This design was run with modified .lib files in place of the original ASAP7 PDK's. Gate delays, capacitances and power were changed (see the excerpt below), so these are not the results of the original ASAP7. The PDK's .lef, .gds and wire RC files are unchanged.

===== config.mk =====
export PLATFORM = asap7
export DESIGN_NAME = dds_freq_meter
export DESIGN_NICKNAME = d
export VERILOG_FILES = /design/src/rtl/dds_freq_meter.sv
export SDC_FILE = /design/constraint.sdc
export NUM_CORES = 1
export LEC_CHECK = 0
export BUFFER_PORTS_ARGS = -buffer_cell BUFx3_ASAP7_75t_R
export CORE_UTILIZATION = 55
export CORNER = TC
export DETAILED_ROUTE_END_ITERATION = 6
export PLACE_DENSITY = 0.81
export SLEW_MARGIN = 5
export SYNTH_ARGS = -nofsm -noshare
export SYNTH_HDL_FRONTEND = slang
export SYNTH_SLANG_ARGS = --single-unit
export TC_NLDM_LIB_FILES = /design/modified/asap7sc7p5t_AO_RVT_TT_nldm_211120.lib /design/modified/asap7sc7p5t_INVBUF_RVT_TT_nldm_220122.lib /design/modified/asap7sc7p5t_OA_RVT_TT_nldm_211120.lib /design/modified/asap7sc7p5t_SIMPLE_RVT_TT_nldm_211120.lib /design/modified/asap7sc7p5t_SEQ_RVT_TT_nldm_220123.lib

===== constraint.sdc =====
# times in ps, capacitances in fF
create_clock -name clk -period 260 [get_ports clk]
set_clock_uncertainty 5 [all_clocks]
set_input_delay 39 -clock clk [delete_from_list [all_inputs] [get_ports clk]]
set_output_delay 39 -clock clk [all_outputs]
set_load 5 [all_outputs]

===== src/rtl/dds_freq_meter.sv =====
// Frequency meter for DDS loopback: counts synchronized rising edges of
// f_in over a 2^GATE_LOG2-cycle gate and scales the count to a tuning word.
module dds_freq_meter #(
    parameter int GATE_LOG2 = 16,
    parameter int K_W       = 32
) (
    input  logic                 clk,
    input  logic                 rst,
    input  logic                 f_in,
    input  logic                 start,
    input  logic                 cont,
    output logic                 busy,
    output logic                 done,
    output logic [GATE_LOG2-1:0] edge_cnt,
    output logic [K_W-1:0]       K_est
);

    typedef enum logic [1:0] {
        IDLE,
        GATE,
        DONE
    } state_t;

    localparam logic [GATE_LOG2-1:0] ONE = {{(GATE_LOG2-1){1'b0}}, 1'b1};

    state_t               state;
    state_t               state_nxt;
    logic                 s1;
    logic                 s2;
    logic                 s3;
    logic                 rise;
    logic                 gate_last;
    logic [GATE_LOG2-1:0] gate_cnt;
    logic [GATE_LOG2-1:0] acc;
    logic [GATE_LOG2-1:0] acc_inc;

    // Two-flop synchronizer plus one delay flop for rising-edge detection
    always_ff @(posedge clk) begin
        if (rst) begin
            s1 <= 1'b0;
            s2 <= 1'b0;
            s3 <= 1'b0;
        end else begin
            s1 <= f_in;
            s2 <= s1;
            s3 <= s2;
        end
    end

    assign rise      = s2 & ~s3;
    assign acc_inc   = rise ? acc + ONE : acc;
    assign gate_last = (state == GATE) && (gate_cnt == '1);

    // State register
    always_ff @(posedge clk) begin
        if (rst) begin
            state <= IDLE;
        end else begin
            state <= state_nxt;
        end
    end

    // Next-state and status outputs
    always_comb begin
        state_nxt = state;
        busy      = 1'b0;
        done      = 1'b0;
        unique case (state)
            IDLE: begin
                if (start) begin
                    state_nxt = GATE;
                end
            end
            GATE: begin
                busy = 1'b1;
                if (gate_last) begin
                    state_nxt = DONE;
                end
            end
            DONE: begin
                busy      = 1'b1;
                done      = 1'b1;
                state_nxt = cont ? GATE : IDLE;
            end
            default: begin
                state_nxt = IDLE;
            end
        endcase
    end

    // Gate and edge counters run only while gating, cleared otherwise
    always_ff @(posedge clk) begin
        if (rst) begin
            gate_cnt <= '0;
            acc      <= '0;
        end else if (state == GATE) begin
            gate_cnt <= gate_cnt + ONE;
            acc      <= acc_inc;
        end else begin
            gate_cnt <= '0;
            acc      <= '0;
        end
    end

    // Result latch; includes a rise in the final gate cycle, holds until next run
    always_ff @(posedge clk) begin
        if (rst) begin
            edge_cnt <= '0;
        end else if (gate_last) begin
            edge_cnt <= acc_inc;
        end
    end

    assign K_est = K_W'(edge_cnt) << (K_W - GATE_LOG2);

endmodule

===== asap7_excerpts/config.mk =====
# Excerpt of asap7/config.mk
# A value set with ?= is a default, which the design's own settings replace.
export DONT_USE_CELLS          = *x1p*_ASAP7* *xp*_ASAP7*
export DONT_USE_CELLS          += SDF* ICG*
export PLACE_DENSITY ?= 0.60
export MIN_ROUTING_LAYER       ?= M2
export MIN_CLK_ROUTING_LAYER   ?= M4
export MAX_ROUTING_LAYER       ?= M7

===== asap7_excerpts/tech.lef =====
# Excerpt of asap7/lef/asap7_tech_1x_201209.lef
LAYER M1
  TYPE ROUTING ;
  DIRECTION VERTICAL ;
  PITCH 0.036 ;
  WIDTH 0.018 ;
END M1
LAYER M2
  TYPE ROUTING ;
  DIRECTION HORIZONTAL ;
  WIDTH 0.018 ;
  PITCH 0.045 0.036 ;
END M2
LAYER M3
  TYPE ROUTING ;
  DIRECTION VERTICAL ;
  PITCH 0.036 ;
  WIDTH 0.018 ;
END M3
LAYER M4
  TYPE ROUTING ;
  DIRECTION HORIZONTAL ;
  PITCH 0.048 ;
  WIDTH 0.024 ;
END M4
LAYER M5
  TYPE ROUTING ;
  DIRECTION VERTICAL ;
  PITCH 0.048 ;
  WIDTH 0.024 ;
END M5
LAYER M6
  TYPE ROUTING ;
  DIRECTION HORIZONTAL ;
  PITCH 0.064 ;
  WIDTH 0.032 ;
END M6
LAYER M7
  TYPE ROUTING ;
  DIRECTION VERTICAL ;
  PITCH 0.064 ;
  WIDTH 0.032 ;
  TYPE ROUTING ;
  DIRECTION VERTICAL ;
END M7
# Excerpt of asap7/lef/asap7sc7p5t_28_R_1x_220121a.lef
SITE asap7sc7p5t
  CLASS CORE ;
  SIZE 0.054 BY 0.270 ;
END asap7sc7p5t

===== asap7_excerpts/setRC.tcl =====
# Excerpt of asap7/setRC.tcl
# kohm/um and fF/um, for estimates until the routed wires are extracted.
set_layer_rc -layer M2 -resistance 4.62311E-02 -capacitance 1.84542E-01
set_layer_rc -layer M3 -resistance 3.63251E-02 -capacitance 1.53955E-01
set_layer_rc -layer M4 -resistance 2.03083E-02 -capacitance 1.89434E-01
set_layer_rc -layer M5 -resistance 1.93005E-02 -capacitance 1.71593E-01
set_layer_rc -layer M6 -resistance 1.18619E-02 -capacitance 1.76146E-01
set_layer_rc -layer M7 -resistance 1.25311E-02 -capacitance 1.47030E-01
set_wire_rc -signal -resistance 3.23151E-02 -capacitance 1.73323E-01
set_wire_rc -clock -resistance 5.13971E-02 -capacitance 1.44549E-01

===== asap7_excerpts/modified/cells.lib =====
/* modified .lib (not the original values) */
/* An excerpt, not the whole library; the values are the modified ones that the flow read. Cells:
   for some kinds of gate, the type with the most instances after synthesis of the first run. It
   also covers part of the worst setup path after synthesis of the first run. Some of that path's
   arcs have their delay table, with only the index points near the path's slews and loads. Of an
   arc's conditions, only those that set its delay on the path are kept. The other tables are
   samples, cut to their first index points. Units and nominal conditions, the same in each file,
   are given once. Everything else is left out. */
/* /design/modified/asap7sc7p5t_AO_RVT_TT_nldm_211120.lib (modified) */
library (asap7sc7p5t_AO_RVT_TT_nldm_211120) {
  delay_model : table_lookup;
  capacitive_load_unit (1,ff);
  leakage_power_unit : "1pW";
  time_unit : "1ps";
  voltage_unit : "1V";
  nom_voltage : 0.7;
  lu_table_template (delay_template_7x7_x1) {
    variable_1 : input_net_transition;
    variable_2 : total_output_net_capacitance;
  }
  cell (AO22x1_ASAP7_75t_R) {
    area : 0.13122;
    leakage_power () {
      value : 66.9017;
    }
    pin (Y) {
      direction : output;
      function : "(A1 * A2) + (B1 * B2)";
      max_capacitance : 46.08;
      timing () {
        related_pin : "A2";
        timing_sense : positive_unate;
        timing_type : combinational;
        when : "(A1 * !B1 * B2)";
        cell_rise (delay_template_7x7_x1) {
          index_1 ("5, 10");
          index_2 ("0.72, 1.44, 2.88");
          values ( \
            "16.7259, 19.56, 24.5079", \
            "17.8983, 20.7277, 25.6753" \
          );
        }
      }
    }
    pin (A1) {
      direction : input;
      capacitance : 0.451676;
    }
    pin (A2) {
      direction : input;
      capacitance : 0.494377;
    }
    pin (B1) {
      direction : input;
      capacitance : 0.480288;
    }
    pin (B2) {
      direction : input;
      capacitance : 0.512365;
    }
  }
}
/* /design/modified/asap7sc7p5t_INVBUF_RVT_TT_nldm_220122.lib (modified) */
library (asap7sc7p5t_INVBUF_RVT_TT_nldm_211120) {
  lu_table_template (delay_template_7x7_x1) {
    variable_1 : input_net_transition;
    variable_2 : total_output_net_capacitance;
  }
  power_lut_template (power_template_7x7_x1) {
    variable_1 : input_transition_time;
    variable_2 : total_output_net_capacitance;
  }
  cell (BUFx2_ASAP7_75t_R) {
    area : 0.0729;
    leakage_power () {
      value : 64.1202;
    }
    pin (Y) {
      direction : output;
      function : "A";
      max_capacitance : 92.16;
      timing () {
        related_pin : "A";
        timing_sense : positive_unate;
        timing_type : combinational;
        cell_fall (delay_template_7x7_x1) {
          index_1 ("5, 10, 20");
          index_2 ("5.76, 11.52");
          values ( \
            "19.282, 26.2503", \
            "20.5114, 27.4801", \
            "23.0512, 30.0933" \
          );
        }
      }
      internal_power () {
        related_pin : "A";
        rise_power (power_template_7x7_x1) {
          index_1 ("5, 10, 20");
          index_2 ("1.44, 2.88");
          values ( \
            "0.205076, 0.214883", \
            "0.200775, 0.209767", \
            "0.191822, 0.197563" \
          );
        }
      }
    }
    pin (A) {
      direction : input;
      capacitance : 0.667849;
    }
  }
  cell (INVx1_ASAP7_75t_R) {
    area : 0.04374;
    leakage_power () {
      value : 42.9734;
    }
    pin (Y) {
      direction : output;
      function : "!A";
      max_capacitance : 46.08;
      timing () {
        related_pin : "A";
        timing_sense : negative_unate;
        timing_type : combinational;
        cell_rise (delay_template_7x7_x1) {
          index_1 ("5, 10, 20");
          index_2 ("0.72, 1.44, 2.88");
          values ( \
            "4.835, 6.88887, 10.9028", \
            "6.08955, 8.13113, 12.119", \
            "8.11524, 10.688, 14.8152" \
          );
        }
      }
    }
    pin (A) {
      direction : input;
      capacitance : 0.762511;
    }
  }
}
/* /design/modified/asap7sc7p5t_OA_RVT_TT_nldm_211120.lib (modified) */
library (asap7sc7p5t_OA_RVT_TT_nldm_211120) {
  lu_table_template (delay_template_7x7_x1) {
    variable_1 : input_net_transition;
    variable_2 : total_output_net_capacitance;
  }
  cell (OA211x2_ASAP7_75t_R) {
    area : 0.11664;
    leakage_power () {
      value : 85.5608;
    }
    pin (Y) {
      direction : output;
      function : "(A1 * B * C) + (A2 * B * C)";
      max_capacitance : 92.16;
      timing () {
        related_pin : "A1";
        timing_sense : positive_unate;
        timing_type : combinational;
        cell_rise (delay_template_7x7_x1) {
          index_1 ("5, 10, 20");
          index_2 ("1.44, 2.88");
          values ( \
            "16.6715, 19.3247", \
            "17.5644, 20.2209", \
            "19.5258, 22.1727" \
          );
        }
      }
    }
    pin (A1) {
      direction : input;
      capacitance : 0.468568;
    }
    pin (A2) {
      direction : input;
      capacitance : 0.496232;
    }
    pin (B) {
      direction : input;
      capacitance : 0.37806;
    }
    pin (C) {
      direction : input;
      capacitance : 0.388276;
    }
  }
}
/* /design/modified/asap7sc7p5t_SIMPLE_RVT_TT_nldm_211120.lib (modified) */
library (asap7sc7p5t_SIMPLE_RVT_TT_nldm_211120) {
  lu_table_template (delay_template_7x7_x1) {
    variable_1 : input_net_transition;
    variable_2 : total_output_net_capacitance;
  }
  power_lut_template (power_template_7x7_x1) {
    variable_1 : input_transition_time;
    variable_2 : total_output_net_capacitance;
  }
  cell (AND2x2_ASAP7_75t_R) {
    area : 0.08748;
    leakage_power () {
      value : 91.3695;
    }
    pin (Y) {
      direction : output;
      function : "(A * B)";
      max_capacitance : 92.16;
      timing () {
        related_pin : "A";
        timing_sense : positive_unate;
        timing_type : combinational;
        cell_rise (delay_template_7x7_x1) {
          index_1 ("5, 10");
          index_2 ("1.44, 2.88, 5.76");
          values ( \
            "12.754, 15.1059, 19.192", \
            "13.5491, 15.8938, 19.9956" \
          );
        }
      }
    }
    pin (A) {
      direction : input;
      capacitance : 0.550992;
    }
    pin (B) {
      direction : input;
      capacitance : 0.600007;
    }
  }
  cell (NAND2x1_ASAP7_75t_R) {
    area : 0.08748;
    leakage_power () {
      value : 61.1278;
    }
    pin (Y) {
      direction : output;
      function : "(!A) + (!B)";
      max_capacitance : 46.08;
      timing () {
        related_pin : "A";
        timing_sense : negative_unate;
        timing_type : combinational;
        cell_rise (delay_template_7x7_x1) {
          index_1 ("5, 10, 20");
          index_2 ("0.72, 1.44, 2.88");
          values ( \
            "6.12249, 7.87137, 11.2825", \
            "7.13457, 8.94086, 12.3406", \
            "9.29291, 11.0652, 14.507" \
          );
        }
      }
    }
    pin (A) {
      direction : input;
      capacitance : 1.0793;
    }
    pin (B) {
      direction : input;
      capacitance : 1.07946;
    }
  }
  cell (NOR2x1_ASAP7_75t_R) {
    area : 0.08748;
    leakage_power () {
      value : 54.1614;
    }
    pin (Y) {
      direction : output;
      function : "(!A * !B)";
      max_capacitance : 46.08;
      timing () {
        related_pin : "A";
        timing_sense : negative_unate;
        timing_type : combinational;
        cell_rise (delay_template_7x7_x1) {
          index_1 ("5, 10, 20");
          index_2 ("0.72, 1.44");
          values ( \
            "7.02708, 9.15136", \
            "8.16553, 10.3066", \
            "9.97305, 12.3555" \
          );
        }
      }
    }
    pin (A) {
      direction : input;
      capacitance : 1.14155;
    }
    pin (B) {
      direction : input;
      capacitance : 1.15959;
    }
  }
  cell (OR3x1_ASAP7_75t_R) {
    area : 0.08748;
    leakage_power () {
      value : 59.2719;
    }
    pin (Y) {
      direction : output;
      function : "(A) + (B) + (C)";
      max_capacitance : 46.08;
    }
    pin (A) {
      direction : input;
      capacitance : 0.597424;
    }
    pin (B) {
      direction : input;
      capacitance : 0.558593;
    }
    pin (C) {
      direction : input;
      capacitance : 0.558881;
    }
  }
  cell (OR4x1_ASAP7_75t_R) {
    area : 0.10206;
    pin (Y) {
      direction : output;
      function : "(A) + (B) + (C) + (D)";
      max_capacitance : 46.08;
      timing () {
        related_pin : "C";
        timing_sense : positive_unate;
        timing_type : combinational;
        cell_fall (delay_template_7x7_x1) {
          index_1 ("20, 40, 80");
          index_2 ("0.72, 1.44");
          values ( \
            "32.0158, 35.3663", \
            "35.1796, 38.5193", \
            "40.1019, 43.5907" \
          );
        }
      }
    }
    pin (A) {
      direction : input;
      capacitance : 0.602137;
    }
    pin (B) {
      direction : input;
      capacitance : 0.557374;
    }
    pin (C) {
      direction : input;
      capacitance : 0.553255;
    }
    pin (D) {
      direction : input;
      capacitance : 0.572904;
    }
  }
  cell (TIELOx1_ASAP7_75t_R) {
    area : 0.04374;
    leakage_power () {
      value : 0.877463;
    }
    pin (L) {
      direction : output;
      function : "0";
    }
  }
  cell (XOR2x2_ASAP7_75t_R) {
    area : 0.16038;
    leakage_power () {
      value : 153.149;
    }
    pin (Y) {
      direction : output;
      function : "(A * !B) + (!A * B)";
      max_capacitance : 92.16;
      timing () {
        related_pin : "B";
        timing_sense : negative_unate;
        timing_type : combinational;
        when : "A";
        cell_rise (delay_template_7x7_x1) {
          index_1 ("5, 10, 20");
          index_2 ("1.44, 2.88");
          values ( \
            "19.846, 22.1581", \
            "20.9077, 23.22", \
            "23.021, 25.333" \
          );
        }
      }
      internal_power () {
        related_pin : "B";
        when : "!A";
        rise_power (power_template_7x7_x1) {
          index_1 ("5, 10");
          index_2 ("1.44, 2.88");
          values ( \
            "0.255496, 0.263486", \
            "0.25188, 0.260312" \
          );
        }
      }
    }
    pin (A) {
      direction : input;
      capacitance : 1.19709;
    }
    pin (B) {
      direction : input;
      capacitance : 1.26364;
    }
  }
}
/* /design/modified/asap7sc7p5t_SEQ_RVT_TT_nldm_220123.lib (modified) */
library (asap7sc7p5t_SEQ_RVT_TT_nldm_220123) {
  lu_table_template (delay_template_7x7) {
    variable_1 : input_net_transition;
    variable_2 : total_output_net_capacitance;
  }
  power_lut_template (passive_power_template_7x1) {
    variable_1 : input_transition_time;
  }
  cell (DFFHQNx1_ASAP7_75t_R) {
    area : 0.2916;
    leakage_power () {
      value : 149.329;
    }
    pin (QN) {
      direction : output;
      function : "IQN";
      max_capacitance : 46.08;
      timing () {
        related_pin : "CLK";
        timing_sense : non_unate;
        timing_type : rising_edge;
        cell_fall (delay_template_7x7) {
          index_1 ("5, 10");
          index_2 ("1.44, 2.88");
          values ( \
            "39.4907, 45.977", \
            "40.8459, 47.3328" \
          );
        }
      }
    }
    pin (CLK) {
      direction : input;
      capacitance : 0.612409;
      internal_power () {
        when : "(!D * !QN)";
        fall_power (passive_power_template_7x1) {
          index_1 ("5, 10, 20");
          values ( \
            "0.929616, 0.924056, 0.9145" \
          );
        }
      }
    }
    pin (D) {
      direction : input;
      capacitance : 0.72088;
    }
    ff (IQN,IQNN) {
      clocked_on : "CLK";
      next_state : "!D";
    }
  }
}

Results with the modified .lib:
# Word level (Yosys, flattened, before mapping)
# Cells that the tools add are included.
dict set report op_classes {
  n_addsub 2
  eq_ne 5
  mux 7
  bitwise 3
  n_reduce_logical 5
}
# op count
set op_table {}
lappend op_table {{$add 16x1->16 const B} 2}
lappend op_table {{$eq 16x16->1 const B} 1}
lappend op_table {{$mux 16} 1}
lappend op_table {{$pmux 2 s3} 1}
lappend op_table {{$mux 2} 2}
lappend op_table {{$ne 2x2->1 const B} 2}
lappend op_table {{$reduce_or 2->1} 2}
lappend op_table {{$mux 1} 3}
lappend op_table {{$eq 2x1->1 const B} 1}
lappend op_table {{$eq 2x2->1 const B} 1}
lappend op_table {{$logic_not 2->1} 1}
lappend op_table {{$not 1->1} 2}
lappend op_table {{$reduce_and 2->1} 1}
lappend op_table {{$and 1x1->1} 1}
lappend op_table {{$logic_and 1x1->1} 1}
dict set report totals {
  ff_bits 53
  word_cells 29
}

# Logic depth before layout (Yosys ltp)
# Gate-level depths: netlist of the first run.
dict set report depth {
  word_depth 4
  mapped_depth 8
  mapped_depth_nobuf 5
}

# Worst setup path before layout of the first run
# No wires, ideal clock.
dict set report synth_timing {
  path_type {register to register}
  start {register acc[4]}
  end {register edge_cnt[11]}
  setup_time_ps 15.4
  arrival_ps 206.6
  t_required_ps 239.6
  setup_slack_ps 33.0
  stages_incl_launch_ff 7
  n_path_buf 1
  path_cell_list {DFFHQNx1 > OR4x1 > OR4x1 > BUFx2 > OR4x1 > XOR2x2 > AO22x1}
}
dict set report synth_between {
  elab_chain_len 2
}
# element line
set synth_rtl {}
lappend synth_rtl {{start, declared} 34} ;# logic [GATE_LOG2-1:0] acc;
lappend synth_rtl {{start signal, assigned} 98} ;# acc <= acc_inc;
lappend synth_rtl {{$add 16x1->16} 51} ;# assign acc_inc = rise ? acc + ONE : acc;
lappend synth_rtl {{$mux 16} 51}
lappend synth_rtl {{end signal, assigned} 110} ;# edge_cnt <= acc_inc;
lappend synth_rtl {{end, declared} 14} ;# output logic [GATE_LOG2-1:0] edge_cnt,
# Every way passes these cells.
# A chain may end at the register's enable or synchronous reset.

# Worst setup path in the final report of the first run
dict set report layout_timing {
  start {register acc[4]}
  end {register acc[15]}
}
dict set report layout_between {
  elab_chain_len 2
}
# element line
set layout_rtl {}
lappend layout_rtl {{$add 16x1->16} 51}
lappend layout_rtl {{$mux 16} 51}
# Every way passes these cells.

# The excerpt's cells in the synthesized netlist of the first run
# cell_type count area_um2
set synth_cells_by_type {}
lappend synth_cells_by_type {DFFHQNx1 53 15.455}
lappend synth_cells_by_type {BUFx2 39 2.843}
lappend synth_cells_by_type {INVx1 24 1.050}
lappend synth_cells_by_type {AND2x2 21 1.837}
lappend synth_cells_by_type {NOR2x1 16 1.400}
lappend synth_cells_by_type {OR3x1 13 1.137}
lappend synth_cells_by_type {XOR2x2 12 1.925}
lappend synth_cells_by_type {OR4x1 12 1.225}
lappend synth_cells_by_type {NAND2x1 10 0.875}
lappend synth_cells_by_type {AO22x1 9 1.181}
lappend synth_cells_by_type {OA211x2 7 0.816}
lappend synth_cells_by_type {TIELOx1 1 0.044}
lappend synth_cells_by_type {{other types (12)} 54 5.657}
lappend synth_cells_by_type {total 271 35.444}

# Worst setup path after synthesis of the first run, arc by arc
# No wires, ideal clock.
dict set report synth_path_start {
  path_type {register to register}
  launch_clk_at_ps 0.0
}
# cell_type arc edges input_slew_ps fanout load_cap_fF cell_delay_ps out_arrival_ps
set synth_arcs {}
lappend synth_arcs {DFFHQNx1 CLK->QN rise->fall 0.0 3 2.80 44.3 44.3}
lappend synth_arcs {OR4x1 C->Y fall->fall 26.9 1 0.57 32.4 76.7}
lappend synth_arcs {OR4x1 D->Y fall->fall 10.7 2 1.24 33.4 110.1}
lappend synth_arcs {BUFx2 A->Y fall->fall 14.7 10 7.12 23.4 133.5}
lappend synth_arcs {OR4x1 C->Y fall->fall 20.2 1 1.25 34.5 168.0}
lappend synth_arcs {XOR2x2 B->Y fall->rise 14.9 2 1.09 21.4 189.4}
lappend synth_arcs {AO22x1 A2->Y rise->rise 6.9 1 0.72 17.2 206.6}
dict set report synth_path_end {
  arrival_ps 206.6
  t_required_ps 239.6
  setup_slack_ps 33.0
}

Results with the modified .lib:
==> run_results.csv, run 1 <==
group,metric,value,unit
status,outcome,"finished clean",
critical_path,crit_fanout,11,
logic_synthesis,synth_comb_area_leader,"simple AND/OR/NAND/NOR gates",
sta,fmax,4101,MHz
power_and_ir_drop,swShare,19.52,%
hold_path,min_path_cells,3,
detailed_routing,wl_m2,201,um
cts,cts-resized-gates,0,
critical_path,reg2reg_depth,5,
detailed_routing,drc,0,
sta,post-route-period-util,93.79,%
power_and_ir_drop,power.density,14020,nW/um2
detailed_routing,wl_m4,54,um
logic_synthesis,synth_cells,271,
cts,cts.htree.levels,2,
cells_and_area,num_antenna_cells,0,
hold_path,hp-class,"primary input to register",
logic_synthesis,synth_xor_area_share,6.787,%
cts,cts_setup_buffers,0,
logic_synthesis,synth_compound_gate_area_share,9.173,%
power_and_ir_drop,power.leakage,22.54,nW
cells_and_area,final_common_cell,"DFFHQNx1",
die,die_h,10.03,um
sta,rsz0062_at_grt,"no",
detailed_routing,highest_layer,"M5",
detailed_routing,m3WireLength,242,um
grt,grt_pass1_vias,2035,
sta,drv_slew,0,
grt,grt_max_degree,23,
cts,cts_tree,"done",
sta,worst_pin_slew,73.45,ps
logic_synthesis,synthAdderAreaFrac,0,%
detailed_routing,wl,524,um
detailed_routing,drt_iter0_drc,51,
die,core_area,62.58,um2
power_and_ir_drop,p_clk_share,22.7,%
flow_run,cap_violations,0,
placed_design,post-dp-hpwl,385.4,um
sta,setup_viol,0,
logic_synthesis,ys.flop_type,"DFFHQNx1",
logic_synthesis,avgSynthCellArea,0.1308,um2
die,initial_core_util,56.64,%
placed_design,port_buffers,38,
cts,clock-sinks,53,
critical_path,start_kind,"register",
detailed_routing,detail_route.wl_per_cell,1.501,um
cells_and_area,layout_common_cells,"DFFHQNx1, BUFx3, INVx1",
placed_design,gp_congestion,0.5477,
power_and_ir_drop,p_int,435.5,uW
cts,clkLatencyLatePin,44,ps
critical_path,end_kind,"register",
cts,numCtsBuffers,5,
die,ios,55,
sta,hold_violations,0,
cts,clockBufferDepth,2,
logic_synthesis,synth-simple-area-share,27.03,%
detailed_routing,ant_nets,0,
cells_and_area,utilization,61.70,%
power_and_ir_drop,p_comb_share,4.9,%
critical_path,cp_data_arrival_time,274,ps
die,die_w,10.03,um
power_and_ir_drop,power_switching,105.6,uW
logic_synthesis,synth.distinct_cells,24,
logic_synthesis,synth.cell_area,35.44,um2
cells_and_area,area_delta_synth_final,8.926,%
power_and_ir_drop,p_seq_share,72.4,%
sta,tns,0,ps
cells_and_area,final_net_count,296,
grt,grt_pass1_wl,870,um
die,die_area,100.5,um2
grt,track_usage,6.659,%
critical_path,required,290,ps
sta,relSlewSlack,77.05,%
logic_synthesis,synth_seq_area_share,43.60,%
die,fp-row-count,29,
cts,root_buffer,"BUFx2",
power_and_ir_drop,ir_worst_vdd,3.212,mV
detailed_routing,first_pass_iters,3,
sta,period_minus_slack,243.9,ps
detailed_routing,vias,2166,
grt,overflow,0,
logic_synthesis,synth-seq-cells,53,
logic_synthesis,synthArstFlopShare,0,%
critical_path,critPathKind,"register to register",
detailed_routing,routed_via_density,6.206,
cts,path_clk_slew,37,ps
logic_synthesis,yosysWarnings,1,
cells_and_area,final_layout_size_suffix_gt1_share,36.08,%
area by class of cell:
class	instances	area (um2)
tie cells	16	0.6998
fillers	347	23.97
inverters	24	1.050
multi-input cells	146	15.24
well taps	58	1.691
flip-flops and latches	53	15.45
clock buffers	7	0.5540
repair buffers	45	3.922
worst max-delay path, stage by stage, from the launching register on:
cell and delay [ps]:
DFFHQNx1 54, OR4x1 33, OR4x1 58, OR4x1 50
XNOR2x2 21, AND2x2 12
power groups by stage:
stage | Clock (mW) | Combinational, mW | Sequential [mW]
floorplan | 0 | 0.0262 | 0.410
global placement | 0 | 0.0263 | 0.410
detailed placement | 0 | 0.0264 | 0.410
CTS | 0.123 | 0.0267 | 0.392
global route | 0.129 | 0.0279 | 0.392
finish | 0.123 | 0.0267 | 0.392
path summary, 6_finish.rpt:
path | start | to | slack [ps]
min | f_in | s1 | 7
max reg2reg | acc[4] | acc[15] | 16
min reg2reg | s1 | s2 | 32
max | acc[4] | acc[15] | 16
metal layers:
metal  up-vias  GRT usage, %
M3         121         12.57
M2        1130         14.83
M4          36         2.939
M1         879             -
M5           0         2.340
M7           -             0
M6           0             0
sequential cells by signal (all words and copies together), names as in the netlist:
name      cells
s3            1
state         2
edge_cnt     16
gate_cnt     16
acc          16
s2            1
s1            1
metrics by stage:
stage               instance area, um2  power, mW  hold slack, ps  setup slack [ps]  instances
global route                     38.61     0.5491           4.145             11.32        349
floorplan                        36.10     0.4363           32.36             33.00        286
global placement                 37.98     0.4360           33.36             25.86        341
detailed placement               37.98     0.4361           33.32             21.64        341
finish                           38.61     0.5412           7.108             16.14        349
CTS                              38.61     0.5420           6.055             17.35        349
cells in the mapped netlist, drive strengths merged (3+ instances only):
library cell / instances / area share [%]
NOR2: 16 / 3.9
INV: 24 / 3.0
XOR2: 12 / 5.4
OR2: 9 / 2.5
AND2: 21 / 5.2
OAI21: 6 / 2.0
AND3: 17 / 4.2
OR3: 13 / 3.2
OR4: 12 / 3.5
BUF: 47 / 10
NAND2: 10 / 2.5
AO22: 9 / 3.3
OR5: 5 / 1.6
DFFHQN: 53 / 44
OA211: 7 / 2.3
XNOR2: 3 / 1.4
what timing repair did:
item,in CTS,in global routing
hold endpoints to repair,1,0
setup endpoints to repair,0,0
hold buffers,1,0
kinds of logic (layout without fill, tap and decap cells):
group                  after synthesis  in the layout
buffers and inverters               71             76
AND/OR/NAND/NOR                    104            104
flip-flops                          53             53
AO/OA/AOI/OAI                       27             27
other                                1             16
XOR/XNOR                            15             15
Power figures use the tool's default switching activity.
==> run 2: changes to the inputs <==
Settings changed: CORE_UTILIZATION 55 to 60, PLACE_DENSITY 0.81 to 0.87, SKIP_LAST_GASP set to 1.
Clock period 260 ps to 290 ps, I/O delays scaled along.
Results with the modified .lib:
==> run 2 against run 1 <==
  * Final area decreased by 0.64%
  * Core utilization rose by 4.9 points
  * Wire length shrank 5.7%
  * Register-to-register slack improved by 18 ps
  * Sequential cell count unchanged
  * Setup slack improved by 18 ps
  * Clock power hardly changed
  * Worst hold slack better by 0.66 ps
  * Power is 7.9% lower
  * Global-route usage is 0.23 points higher
  * Maximum frequency decreased by 4.8%
  * Final cell count decreased by 1.4%
  * Critical path type unchanged
==> run_results.csv, run 2 (synthesis results as in run 1) <==
group,metric,value,unit
cells_and_area,num_antenna_cells,0,
cells_and_area,n_fill_cell,288,
critical_path,path_buf_inv,0,
cells_and_area,layout_common_cells,"DFFHQNx1, BUFx3, INVx1",
detailed_routing,drt_iter0_drc,33,
detailed_routing,wl,494,um
hold_path,min_from,"rst",
cts,clock-sinks,53,
power_and_ir_drop,swShare,20.00,%
detailed_routing,detail_route.wl_per_cell,1.436,um
die,fp-row-count,28,
cts,clkLatencyLatePin,46,ps
cells_and_area,top_regs,"acc: 16 flops, edge_cnt: 16 flops, gate_cnt: 16 flops",
status,outcome,"finished clean",
cells_and_area,final_net_count,292,
cells_and_area,instances_no_fill,344,
critical_path,cp_data_arrival_time,287,ps
die,die_h,9.685,um
sta,tns,0,ps
critical_path,end_kind,"register",
die,die_area,93.80,um2
detailed_routing,first_pass_iters,3,
placed_design,port_buffers,38,
power_and_ir_drop,ir_worst_vdd,4.310,mV
placed_design,gp_congestion,0.5354,
cts,cts_setup_buffers,0,
grt,grt_use_m2,14.62,%
grt,track_usage,6.889,%
critical_path,crit_fanout,9,
sta,post-route-period-util,88.36,%
grt,gr-usage-m4,3.198,%
grt,grt_max_degree,17,
cells_and_area,final_common_cell,"DFFHQNx1",
power_and_ir_drop,power_switching,99.65,uW
critical_path,start_kind,"register",
grt,overflow,0,
cts,cts.htree.levels,2,
sta,period_minus_slack,256.2,ps
die,ios,55,
power_and_ir_drop,p_int,398.6,uW
cells_and_area,area_delta_synth_final,8.227,%
sta,relSlewSlack,78.17,%
sta,drv_slew,0,
die,initial_core_util,61.58,%
power_and_ir_drop,p_clk_share,24.9,%
power_and_ir_drop,p_comb_share,4.5,%
sta,fmax,3902,MHz
hold_path,hp-class,"primary input to register",
cells_and_area,final_area,38.36,um2
die,core_area,57.56,um2
sta,rsz0062_at_grt,"no",
cells_and_area,final_layout_size_suffix_gt1_share,35.42,%
cts,root_buffer,"BUFx2",
sta,setup_viol,0,
flow_run,cap_violations,0,
cts,cts.hold.buffers_added,1,
cts,clockBufferDepth,2,
critical_path,critical_path.max_stage_delay,59,ps
grt,grt_pass1_vias,1949,
detailed_routing,vias,2075,
critical_path,critPathSlowestCell,"DFFHQNx1",
critical_path,critPathTopFamily,"simple AND/OR/NAND/NOR gates",
detailed_routing,ant_nets,0,
cts,path_clk_slew,42,ps
grt,grtUsagem3,13.51,%
power_and_ir_drop,power.leakage,22.39,nW
placed_design,place_inst,335,
detailed_routing,routed_via_density,6.032,
sta,worst_pin_slew,69.87,ps
critical_path,critPathKind,"register to register",
die,die_w,9.685,um
placed_design,placed_area,37.57,um2
cts,cts_tree,"done",
power_and_ir_drop,p_seq_share,70.6,%
critical_path,critical_path.cell_chain,"OR5x1 > OR3x1 > NOR2x1 > AND2x2 > AO22x1",
grt,top_usage_layer,"M2",
grt,grt_pass1_wl,827,um
detailed_routing,drc,0,
placed_design,post-dp-hpwl,383.1,um
critical_path,required,321,ps
critical_path,reg2reg_from,"gate_cnt[0]",
critical_path,worstSetupStartpoint,"gate_cnt[0]",
cts,numCtsBuffers,5,
power_and_ir_drop,power.density,12990,nW/um2
sta,hold_violations,0,
cts,cts-resized-gates,0,
-- run 2: area by class of cell --
| class | count | area [um2] | share of cell area [%] |
|---|---|---|---|
| repair buffers | 41 | 3.572 | 9.312 |
| well taps | 56 | 1.633 | 4.257 |
| tie cells | 16 | 0.6998 | 1.824 |
| flip-flops and latches | 53 | 15.45 | 40.29 |
| inverters | 24 | 1.050 | 2.737 |
| multi-input cells | 146 | 15.24 | 39.72 |
| clock inverters | 2 | 0.1458 | 0.3801 |
| clock buffers | 6 | 0.5686 | 1.482 |
-- run 2: final timing paths --
check / end / slack, ps / depth (start not counted)
worst max-delay path: edge_cnt[13] / 34 / 5
worst min-delay path: s2 / 8 / 2
worst max register to register: edge_cnt[13] / 34 / 5
worst min register to register: s2 / 31 / 1
-- run 2: power groups by stage --
stage          registers, mW  logic, mW  clock network [mW]
2_1_floorplan          0.368     0.0235                   0
3_3_place_gp           0.368     0.0223                   0
3_5_place_dp           0.368     0.0223                   0
4_1_cts                0.352     0.0226               0.126
5_1_grt                0.352     0.0236               0.131
6_report               0.352     0.0226               0.124
-- run 2: through the flow --
step                setup slack (ps)  hold WS, ps  utilization, %  power, mW
detailed placement             36.27        32.63           65.27     0.3902
floorplan                      63.00        32.36               -     0.3912
global placement               40.60        32.41           65.27     0.3901
finish                         33.75        7.768           66.64     0.4982
global route                   23.54        4.553           66.64     0.5066
CTS                            33.95        7.378           66.64     0.5000
-- run 2: metal layers --
layer / vias up / wire length (um)
M1: 872 / -
M2: 1053 / 177
M3: 113 / 233
M4: 37 / 55
M5: 0 / 27
M6: 0 / 0
M7: - / 0
-- run 2: worst reg2reg max path, stage delays in order, from the launching register on --
cell      delay, ps
DFFHQNx1         59
OR5x1            53
OR3x1            52
NOR2x1           33
AND2x2           25
AO22x1           21
